File: src/rtl/unsigned_exchange_pkg.sv
// Shared definitions for the unsigned exchange (approximate multiply / divide) family.
package unsigned_exchange_pkg;

    localparam int Z_W       = 16;
    localparam int Y_W       = 8;
    localparam int X_W       = 8;
    localparam int L_DEFAULT = 4;

    typedef enum logic [1:0] {
        IDLE = 2'd0,
        CALC = 2'd1,
        DONE = 2'd2
    } div_state_e;

    // Clear the low l dividend bits so results line up with the truncated-column multipliers.
    function automatic logic [Z_W-1:0] condition_dividend(input logic [Z_W-1:0] z, input int unsigned l);
        return z & ({Z_W{1'b1}} << l);
    endfunction

endpackage

File: src/rtl/unsigned_div_step_8.sv
// One restoring-division step: shift in a dividend bit, subtract the divisor if it fits.
module unsigned_div_step_8
    import unsigned_exchange_pkg::*;
(
    input  logic [Y_W:0]   i_rem,
    input  logic           i_bit,
    input  logic [Y_W-1:0] i_y,
    output logic [Y_W:0]   o_rem,
    output logic           o_q
);

    logic [Y_W:0] w_t;
    logic         w_ge;
    logic         w_unused_rem_msb;

    // The incoming remainder is always below y, so its MSB never carries information.
    assign w_unused_rem_msb = i_rem[Y_W];
    assign w_t   = {i_rem[Y_W-1:0], i_bit};
    assign w_ge  = (w_t >= {1'b0, i_y});
    assign o_rem = w_ge ? (w_t - {1'b0, i_y}) : w_t;
    assign o_q   = w_ge;

endmodule

File: src/rtl/unsigned_exchange_div_16by8_l4.sv
// Iterative 16/8 restoring divider with low-bit dividend truncation and valid/ready handshakes.
module unsigned_exchange_div_16by8_l4
    import unsigned_exchange_pkg::*;
#(
    parameter int L = L_DEFAULT
) (
    input  logic           clk,
    input  logic           rst,
    input  logic           in_valid,
    output logic           in_ready,
    input  logic [Z_W-1:0] z,
    input  logic [Y_W-1:0] y,
    output logic           out_valid,
    input  logic           out_ready,
    output logic [X_W-1:0] x,
    output logic [Y_W-1:0] r,
    output logic           ovf,
    output logic           dz
);

    div_state_e     r_state, w_state;
    logic [Y_W:0]   r_rem, w_rem;
    logic [X_W-1:0] r_q, w_q;
    logic [7:0]     r_sh, w_sh;
    logic [2:0]     r_cnt, w_cnt;
    logic [Y_W-1:0] r_y, w_y;
    logic           r_in_ready, w_in_ready;
    logic           r_out_valid, w_out_valid;
    logic [X_W-1:0] r_x, w_x;
    logic [Y_W-1:0] r_r, w_r;
    logic           r_ovf, w_ovf;
    logic           r_dz, w_dz;

    logic [Z_W-1:0] w_z_eff;
    logic [Y_W:0]   w_step_rem;
    logic           w_step_q;

    assign w_z_eff = condition_dividend(z, L);

    unsigned_div_step_8 u_step (
        .i_rem (r_rem),
        .i_bit (r_sh[7]),
        .i_y   (r_y),
        .o_rem (w_step_rem),
        .o_q   (w_step_q)
    );

    // Next-state and next-output logic; every register holds unless a branch updates it.
    always_comb begin
        w_state = r_state;
        w_rem   = r_rem;
        w_q     = r_q;
        w_sh    = r_sh;
        w_cnt   = r_cnt;
        w_y     = r_y;
        w_x     = r_x;
        w_r     = r_r;
        w_ovf   = r_ovf;
        w_dz    = r_dz;
        case (r_state)
            IDLE: begin
                if (in_valid) begin
                    w_y = y;
                    if (y == 8'd0) begin
                        w_state = DONE;
                        w_dz    = 1'b1;
                        w_ovf   = 1'b0;
                        w_x     = 8'hFF;
                        w_r     = 8'h00;
                    end else if (w_z_eff[15:8] >= y) begin
                        // Quotient would need a ninth bit.
                        w_state = DONE;
                        w_dz    = 1'b0;
                        w_ovf   = 1'b1;
                        w_x     = 8'hFF;
                        w_r     = 8'h00;
                    end else begin
                        w_state = CALC;
                        w_rem   = {1'b0, w_z_eff[15:8]};
                        w_sh    = w_z_eff[7:0];
                        w_q     = 8'd0;
                        w_cnt   = 3'd7;
                    end
                end else begin
                    w_state = IDLE;
                end
            end
            CALC: begin
                w_rem = w_step_rem;
                w_q   = {r_q[6:0], w_step_q};
                w_sh  = {r_sh[6:0], 1'b0};
                if (r_cnt == 3'd0) begin
                    w_state = DONE;
                    w_x     = {r_q[6:0], w_step_q};
                    w_r     = w_step_rem[7:0];
                    w_ovf   = 1'b0;
                    w_dz    = 1'b0;
                end else begin
                    w_cnt = r_cnt - 3'd1;
                end
            end
            DONE: begin
                if (out_ready) begin
                    w_state = IDLE;
                end else begin
                    w_state = DONE;
                end
            end
            default: begin
                w_state = IDLE;
            end
        endcase
        w_in_ready  = (w_state == IDLE);
        w_out_valid = (w_state == DONE);
    end

    // State, datapath and registered outputs.
    always_ff @(posedge clk) begin
        if (rst) begin
            r_state     <= IDLE;
            r_rem       <= 9'd0;
            r_q         <= 8'd0;
            r_sh        <= 8'd0;
            r_cnt       <= 3'd0;
            r_y         <= 8'd0;
            r_in_ready  <= 1'b1;
            r_out_valid <= 1'b0;
            r_x         <= 8'd0;
            r_r         <= 8'd0;
            r_ovf       <= 1'b0;
            r_dz        <= 1'b0;
        end else begin
            r_state     <= w_state;
            r_rem       <= w_rem;
            r_q         <= w_q;
            r_sh        <= w_sh;
            r_cnt       <= w_cnt;
            r_y         <= w_y;
            r_in_ready  <= w_in_ready;
            r_out_valid <= w_out_valid;
            r_x         <= w_x;
            r_r         <= w_r;
            r_ovf       <= w_ovf;
            r_dz        <= w_dz;
        end
    end

    assign in_ready  = r_in_ready;
    assign out_valid = r_out_valid;
    assign x         = r_x;
    assign r         = r_r;
    assign ovf       = r_ovf;
    assign dz        = r_dz;

endmodule

File: config.mk
export PLATFORM = asap7
export DESIGN_NAME = unsigned_exchange_div_16by8_l4
export DESIGN_NICKNAME = d
export VERILOG_FILES = /design/src/rtl/unsigned_exchange_pkg.sv /design/src/rtl/unsigned_div_step_8.sv /design/src/rtl/unsigned_exchange_div_16by8_l4.sv
export SDC_FILE = /design/constraint.sdc
export NUM_CORES = 1
export LEC_CHECK = 0
export BUFFER_PORTS_ARGS = -buffer_cell BUFx2_ASAP7_75t_R
export CELL_PAD_IN_SITES_DETAIL_PLACEMENT = 0
export CELL_PAD_IN_SITES_GLOBAL_PLACEMENT = 1
export CORE_MARGIN = 0.5
export CORE_UTILIZATION = 25
export CORNER = TC
export CTS_BUF_LIST = BUFx16f_ASAP7_75t_R
export CTS_CLUSTER_SIZE = 28
export DETAILED_ROUTE_END_ITERATION = 10
export PLACE_DENSITY = 0.54
export SYNTH_ARGS = -nofsm -noshare
export SYNTH_HDL_FRONTEND = slang
export SYNTH_SLANG_ARGS = --single-unit
export TNS_END_PERCENT = 20
File: constraint.sdc
# times in ps, capacitances in fF
create_clock -name clk -period 500 [get_ports clk]
set_input_delay 0 -clock clk [delete_from_list [all_inputs] [get_ports clk]]
set_output_delay 0 -clock clk [all_outputs]
set_load 5 [all_outputs]
==> results of run 1 <==
==> metrics by stage <==
| stage | power, mW | worst slack [ps] | util [%] |
|---|---|---|---|
| floorplan | 0.3060 | 164.8 | - |
| global route | 0.4900 | 143.7 | 29.90 |
| detailed placement | 0.3267 | 150.9 | 27.89 |
| CTS | 0.4779 | 153.6 | 29.90 |
| global placement | 0.3261 | 151.2 | 27.89 |
| finish | 0.4739 | 155.0 | 29.90 |
==> registers in the layout (all words and copies together) (netlist names) <==
name and flops:
r 8, r_rem 8, r_y 8, x 8, r_q 7, r_sh 4, r_cnt 3, r_state 2
dz 1, in_ready 1, ovf 1
==> worst reg2reg max path, delay by kind of cell, from the launching register on <==
family,cells,stage delay [ps]
xor gates and xnor gates,2,55
AOI/OAI and AO/OA,1,25
and+or+nand+nor,3,84
adders and majority gates,3,94
DFF,1,48
buffers and inverters,1,27
==> power breakdown <==
part | leakage [nW] | switching [mW] | internal [mW]
Clock | 3.73 | 0.0518 | 0.0979
Combinational | 25.8 | 0.0861 | 0.0784
Sequential | 11.4 | 0.0148 | 0.145
==> cell usage in the layout, fill, tap and decap left out, types with 5 or more instances in the layout <==
cell / n
BUFx2: 57
INVx1: 51
DFFHQNx1: 51
OA211x2: 27
NAND2x1: 26
AO21x1: 20
AND3x1: 16
AND2x2: 14
OR3x1: 14
NOR2x1: 11
OA21x2: 10
OAI22x1: 8
XNOR2x2: 8
BUFx16f: 7
MAJx2: 6
AO32x1: 5
==> logic make-up (layout without fill, tap and decap cells) <==
logic type	after synthesis	after routing	synth area share, %
compound gates	95	95	27.94
simple gates	91	91	19.61
buf+inv	72	119	9.222
flops	51	51	35.10
xor+xnor	15	15	5.781
fa+ha+maj	7	7	2.340
==> repair_timing <==
action,CTS,global route
endpoints found under the hold margin,11,0
setup endpoints to repair,0,0
hold buffers,14,0
==> worst paths after layout <==
check	start	endpoint	slack, ps	cells past startpoint
worst max register to register	r_y[0]	r_rem[4]	155	10
worst max-delay path	r_y[0]	r_rem[4]	155	10
worst min-delay path	rst	dz	4	2
worst min register to register	r_q[6]	r_q[6]	53	1
==> metal layers <==
| metal | global-route usage [%] | wire, microns |
|---|---|---|
| M2 | 13.41 | 396 |
| M3 | 12.00 | 450 |
| M4 | 1.507 | 40 |
| M5 | 1.695 | 22 |
| M6 | 0 | 0 |
| M7 | 0 | 0 |
==> cell type report <==
type                            count  area, sq um  share of cell area, %
Clock buffer                        7        2.245                  4.470
Clock inverter                      1       0.1166                 0.2322
Inverter                           53        2.362                  4.702
Multi-Input combinational cell    208        23.59                  46.97
Sequential cell                    51        14.87                  29.61
Tap cell                           96        2.799                  5.573
Timing Repair Buffer               58        4.243                  8.447
==> flow_summary.yaml, run 1 <==
worst_setup_path:
  critPathRequiredTime_ps: 529
  slowest_delay_ps: 48
  arrival_ps: 374
  cp-start-kind: "flip-flop"
  crit_path_top_delay_cell: "DFFHQNx1"
  path_buf_inv: 1
  crit_fanout: 6
  crit_chain: "INVx1 > AND2x2 > FAx1 > MAJx2 > MAJx2 > XNOR2x2 > AND3x1 > XNOR2x1 > AND2x2 > OA211x2"
  end_kind: "flip-flop"
  crit_family: "adder cells"
  worstSetupPathType: "reg -> reg"
timing:
  slew_headroom_pct: 41.10
  finalSetupViolCount: 0
  setup_tns_ps: 0
  fmax_mhz: 2899
  worst_slew_pin_slew_ps: 188.5
  min_period_ps: 345.0
  whs_ps: 4.178
  fin_worst_skew_ps: 2.590
  hold_violations: 0
  slew_viol_final: 0
  rsz0062_at_grt: "false"
  fin_crit_sh_pct: 69.00
cts:
  clk_latency_ps: 42
  postCtsSetupRepairBufs: 0
  cts_root_buf: "BUFx16f"
  post_cts_resized: 0
  tritoncts: "built"
  cts_made_buffers: 5
  clock_path_buffers: 2
  cts_num_sinks: 51
  clkTransAtPathRegs_ps: 13
  cts-htree-levels: 2
detailed_routing:
  via_per_inst: 6.297
  routed_wirelength_microns: 909
  drc_errors: 0
  first_pass_iters: 4
  wl_per_cell_microns: 1.918
  vias: 2985
  drtAntennaViolNets: 0
  drtIter0Drc: 69
synth:
  synth_cell_types: 40
  ys_seq_area_share_pct: 35.10
  synth_common_cells: "DFFHQNx1 (51), INVx1 (51), OA211x2 (27)"
  ys_warn_count: 1
  syn_avg_cell_area_sq_um: 0.1280
  async_flop_share_pct: 0
  yosysTopAreaCellShare_pct: 35.10
  synthCells: 331
  syn_nets: 360
  ys_ff_latch: 51
  synthFlopType: "DFFHQNx1"
  syn_area_sq_um: 42.37
  synth_area_leaders: "DFFHQNx1 (35%), OA211x2 (7.4%), NAND2x1 (5.4%)"
  yosysTopAreaCell: "DFFHQNx1"
floorplan:
  fp.coreArea_sq_um: 168.0
  start_util_pct: 25.23
  fp.dieW_microns: 14.02
  die_y_microns: 14.02
  die_area_sq_um: 196.5
  io_pins: 48
  rows: 48
placed_design:
  dpl.hpwl_microns: 671.6
  gp_congestion: 0.5372
  port_buffers: 43
  place_inst: 452
  dpl-instance-area_sq_um: 46.85
cells_and_area:
  n_antenna_cell: 0
  nets: 406
  drive_gt1_share_pct: 39.68
  nFillCells: 823
  instances_no_fill: 474
  final_cell_area_sq_um: 50.23
  syn2layout_area_growth_pct: 18.55
global_routing:
  grt_pass1_wl_mm: 1.432
  grt_max_degree: 30
  grt_usage_pct: 5.902
  grt_pass1_vias: 2868
  gr-total-overflow: 0
pwr:
  p_per_area_mw_per_mm2: 9435
  cellLeakagePower_nw: 40.92
  peakVddDrop_mv: 1.933
run_status:
  outcome: "finished, final reports clean"
flow_run:
  maxCapViolations: 0
hold_path:
  hold_path_class: "in -> reg"
Power figures use the tool's default switching activity.
==> run 2, diff against run 1 <==
--- a/config.mk
+++ b/config.mk
@@ -14,7 +14,7 @@
 export CTS_BUF_LIST = BUFx16f_ASAP7_75t_R
 export CTS_CLUSTER_SIZE = 28
 export DETAILED_ROUTE_END_ITERATION = 10
-export PLACE_DENSITY = 0.54
+export PLACE_DENSITY = 0.56
 export SYNTH_ARGS = -nofsm -noshare
 export SYNTH_HDL_FRONTEND = slang
 export SYNTH_SLANG_ARGS = --single-unit
==> constraint.sdc (replaced) <==
# times in ps, capacitances in fF
create_clock -name clk -period 300 [get_ports clk]
set_input_delay 0 -clock clk [delete_from_list [all_inputs] [get_ports clk]]
set_output_delay 0 -clock clk [all_outputs]
set_load 5 [all_outputs]
==> run 2 against run 1 <==
The flow now finishes with violations (negative setup slack). Non-clock buffer count grew 36. Total power grew 69%. Critical path type unchanged. Die area is the same. Largest cell class unchanged. Clock skew grew 0.66 ps. Hold slack lost 1.0 ps. Sequential power grew 61%. Utilization grew 1.8 points.
==> flow_summary.yaml, run 2 (synthesis results as in run 1) <==
cts:
  clk_latency_ps: 42
  cts-htree-levels: 2
  cts_made_buffers: 5
  clock_path_buffers: 2
  cts_root_buf: "BUFx16f"
  cts_num_sinks: 51
  tritoncts: "built"
  clkTransAtPathRegs_ps: 13
timing:
  rsz0062_at_grt: "true"
  fin_crit_sh_pct: 103.9
  setup_slack_ps: -11.56
  slew_viol_final: 0
  finalSetupViolCount: 7
  fin_worst_skew_ps: 3.249
  fmax_mhz: 3210
  worst_slew_pin_slew_ps: 98.39
  min_period_ps: 311.6
  hold_violations: 0
  whs_ps: 3.136
  slew_headroom_pct: 69.25
  setup_tns_ps: -33.84
floorplan:
  rows: 48
  die_area_sq_um: 196.5
  io_pins: 48
  die_y_microns: 14.02
  start_util_pct: 25.23
  fp.dieW_microns: 14.02
  fp.coreArea_sq_um: 168.0
worst_setup_path:
  critPathRequiredTime_ps: 330
  worstSetupPathType: "reg -> reg"
  crit_fanout: 2
  end_kind: "flip-flop"
  cp-start-kind: "flip-flop"
  arrival_ps: 342
placed_design:
  place_inst: 485
  dpl.hpwl_microns: 706.7
  place_worst_setup_slack_ps: -19.94
  dpl-instance-area_sq_um: 49.85
  gp_congestion: 0.5203
  port_buffers: 43
run_status:
  outcome: "finished, violations left"
  failed_checks: "negative setup slack"
global_routing:
  grt_pass1_wl_mm: 1.461
  grt_max_degree: 23
  grt_usage_pct: 6.023
  grt_pass1_vias: 2958
  gr-total-overflow: 0
cells_and_area:
  instances_no_fill: 510
  n_antenna_cell: 0
  post-route-util_pct: 31.68
  nFillCells: 799
  multi_input_area_sq_um: 23.59
  register_area_sq_um: 14.87
  drive_gt1_share_pct: 45.17
  layout_commonest_cell: "BUFx2"
  final_cell_mix: "BUFx2 (58), DFFHQNx1 (51), INVx1 (50)"
  syn2layout_area_growth_pct: 25.60
  nets: 442
  final_cell_area_sq_um: 53.22
detailed_routing:
  drtAntennaViolNets: 0
  routed_wirelength_microns: 936
  vias: 3136
  drtIter0Drc: 71
  wl_per_cell_microns: 1.835
  via_per_inst: 6.149
  first_pass_iters: 2
  drc_errors: 0
pwr:
  peakVddDrop_mv: 4.550
  p_per_area_mw_per_mm2: 15050
  cellLeakagePower_nw: 45.53
  power_mw: 0.8010
hold_path:
  hold_path_class: "in -> reg"
flow_run:
  maxCapViolations: 0
run 2: changes by cell type in the layout (fill, tap and decap cells not counted), sizes merged:
cell and change:
BUF +35, INV +1
run 2: path summary, 6_finish.rpt:
path | startpoint | to | slack [ps] | cells past startpoint
setup / recovery | r_y[0] | r_rem[4] | -12 | 10
hold / removal | z[4] | r_sh[4] | 3 | 4
setup reg to reg | r_y[0] | r_rem[4] | -12 | 10
hold reg to reg | r_q[0] | r_q[1] | 53 | 1
run 2: layer usage:
layer | share of wire, % | global-route usage [%] | wire length (microns)
M2 | 43 | 14.00 | 404
M3 | 48 | 12.14 | 452
M4 | 6.4 | 1.609 | 60
M5 | 2.0 | 1.420 | 19
M6 | 0 | 0 | 0
M7 | 0 | 0 | 0
run 2: report_power, final:
part           total (mW)  switching (mW)  internal (mW)
sequential          0.258          0.0171          0.241
combinational       0.319           0.158          0.161
clock               0.223          0.0826          0.141
run 2: timing repair:
action | in CTS | in global routing
setup endpoints to repair | 6 | 11
setup buffers | 0 | 2
resized for setup | 0 | 1
hold buffers | 15 | 0
endpoints found under the hold margin | 13 | 0
pin swaps | 4 | 1
cloned | 0 | 0
run 2: critical path, stage by stage, from the launching register on:
cell and delay (ps):
DFFHQNx1 47, INVx1 14, AND2x2 23, FAx1 23, MAJx2 35, MAJx2 29, XNOR2x2 29, AND3x1 28
XNOR2x1 24, AND2x2 21, OA211x2 25
run 2: cell type report:
class | instances | share of cell area, %
multi-input combinational | 208 | 44.33
sequential | 51 | 27.95
timing repair buffer | 94 | 14.08
tap | 96 | 5.260
inverter | 53 | 4.466
clock buffer | 6 | 3.616
clock inverter | 2 | 0.3014
==> run 3, diff against run 2 <==
--- a/config.mk
+++ b/config.mk
@@ -15,6 +15,7 @@
 export CTS_CLUSTER_SIZE = 28
 export DETAILED_ROUTE_END_ITERATION = 10
 export PLACE_DENSITY = 0.56
+export SKIP_LAST_GASP = 1
 export SYNTH_ARGS = -nofsm -noshare
 export SYNTH_HDL_FRONTEND = slang
 export SYNTH_SLANG_ARGS = --single-unit
==> run 3 against run 2 <==
The flow still finishes with violations (negative setup slack). Die area stayed put. Cell area hardly changed. Critical path depth stayed put. Combinational power hardly changed. Global-route usage stayed put. Worst setup slack worse by 0.20 ps. Sequential share of layout area hardly changed. Clock power hardly changed. Via count is 0.22% lower. Non-clock buffer count stayed put. Hold slack better by 0.070 ps. Sequential power hardly changed.
==> flow_summary.yaml, run 3 (synthesis results as in run 1) <==
run_status:
  outcome: "finished, violations left"
  failed_checks: "negative setup slack"
floorplan:
  die_area_sq_um: 196.5
  io_pins: 48
  fp.coreArea_sq_um: 168.0
  rows: 48
  start_util_pct: 25.23
  die_y_microns: 14.02
  fp.dieW_microns: 14.02
cts:
  cts_root_buf: "BUFx16f"
  clock_path_buffers: 2
  cts_made_buffers: 5
  cts-htree-levels: 2
  clkTransAtPathRegs_ps: 13
  cts_num_sinks: 51
  tritoncts: "built"
  clk_latency_ps: 42
detailed_routing:
  routed_wirelength_microns: 932
  wl_per_cell_microns: 1.827
  drtAntennaViolNets: 0
  vias: 3129
  first_pass_iters: 2
  via_per_inst: 6.135
  drtIter0Drc: 69
  drc_errors: 0
pwr:
  seqPwrFrac_pct: 32.3
  peakVddDrop_mv: 4.550
  cellLeakagePower_nw: 45.49
  internal-power_mw: 0.5433
  clkPwrFrac_pct: 27.9
  combPwrFrac_pct: 39.9
  p_sw_mw: 0.2577
  sw_frac_of_total_pct: 32.17
  p_per_area_mw_per_mm2: 15060
timing:
  slew_viol_final: 0
  min_period_ps: 311.8
  fin_crit_sh_pct: 103.9
  setup_slack_ps: -11.75
  fin_worst_skew_ps: 3.255
  slew_headroom_pct: 69.23
  worst_slew_pin_slew_ps: 98.48
  hold_violations: 0
  finalSetupViolCount: 8
  setup_tns_ps: -40.49
  whs_ps: 3.206
  fmax_mhz: 3208
  rsz0062_at_grt: "true"
worst_setup_path:
  cp-start-kind: "flip-flop"
  arrival_ps: 342
  crit_fanout: 2
  r2r_setup_slack_ps: -12
  worstSetupPathType: "reg -> reg"
  critPathRequiredTime_ps: 330
  end_kind: "flip-flop"
cells_and_area:
  n_antenna_cell: 0
  instances_no_fill: 510
  drive_gt1_share_pct: 44.93
  post-route-util_pct: 31.68
  syn2layout_area_growth_pct: 25.57
  final_cell_mix: "BUFx2 (58), INVx1 (51), DFFHQNx1 (51)"
  nets: 442
  nFillCells: 800
  layout_commonest_cell: "BUFx2"
global_routing:
  globalRoutem4Util_pct: 1.609
  grt_pass1_wl_mm: 1.461
  grt_use_m3_pct: 12.14
  gr-total-overflow: 0
  grt_pass1_vias: 2960
  grt_max_degree: 23
  grt_use_m2_pct: 14.00
  top_usage_layer: "M2"
  grt_usage_pct: 6.023
flow_run:
  maxCapViolations: 0
placed_design:
  place_worst_setup_slack_ps: -19.94
  dpl.hpwl_microns: 706.7
  port_buffers: 43
  place_inst: 485
  gp_congestion: 0.5203
hold_path:
  hold_path_class: "in -> reg"
-- run 3: cell types whose count changed in the layout (fill, tap and decap cells not counted) --
cell	delta
INVx1	+1
INVx2	-1
-- run 3: cell type report --
type,instances,area (sq um),area share [%]
multi-input combinational,208,23.59,44.34
sequential,51,14.87,27.95
timing repair buffer,94,7.494,14.09
tap,96,2.799,5.262
inverter,53,2.362,4.440
clock buffer,6,1.925,3.617
clock inverter,2,0.1604,0.3015
-- run 3: repair_timing --
item / 4_1_cts / 5_1_grt
gates resized for setup: 0 / 0
endpoints found under the hold margin: 13 / 0
pin swaps: 0 / 2
endpoints found under the setup margin: 6 / 11
hold buffers: 15 / 0
setup buffers: 0 / 2
-- run 3: metal layers --
metal	wire, microns	up-vias
M7	0	-
M5	19	0
M6	0	0
M2	398	1703
M1	-	1287
M3	452	109
M4	61	30
-- run 3: path summary, 6_finish.rpt --
kind	startpoint	end	cells after the start
worst max-delay path	r_y[0]	r_rem[4]	10
worst min-delay path	z[4]	r_sh[4]	4
worst max register to register	r_y[0]	r_rem[4]	10
worst min register to register	r_q[0]	r_q[1]	1
-- run 3: worst max-delay path: stages, from the launching register on --
cell and delay, ps:
DFFHQNx1 47, INVx1 14, AND2x2 23, FAx1 23, MAJx2 35, MAJx2 29, XNOR2x2 29, AND3x1 28
XNOR2x1 24, AND2x2 21, OA211x2 25
-- run 3: power by group through the flow --
stage / registers (mW) / clock network [mW] / logic [mW]
after detailed placement: 0.264 / 0 / 0.316
after global placement: 0.264 / 0 / 0.316
after CTS: 0.259 / 0.227 / 0.320
after floorplan: 0.266 / 0 / 0.244
final: 0.258 / 0.223 / 0.319
after global routing: 0.260 / 0.232 / 0.335
-- run 3: through the flow --
step | power, mW | cell area, sq um
6_report | 0.8010 | 53.20
2_1_floorplan | 0.5100 | 42.37
3_3_place_gp | 0.5801 | 49.85
4_1_cts | 0.8057 | 53.03
5_1_grt | 0.8267 | 53.20
3_5_place_dp | 0.5800 | 49.85
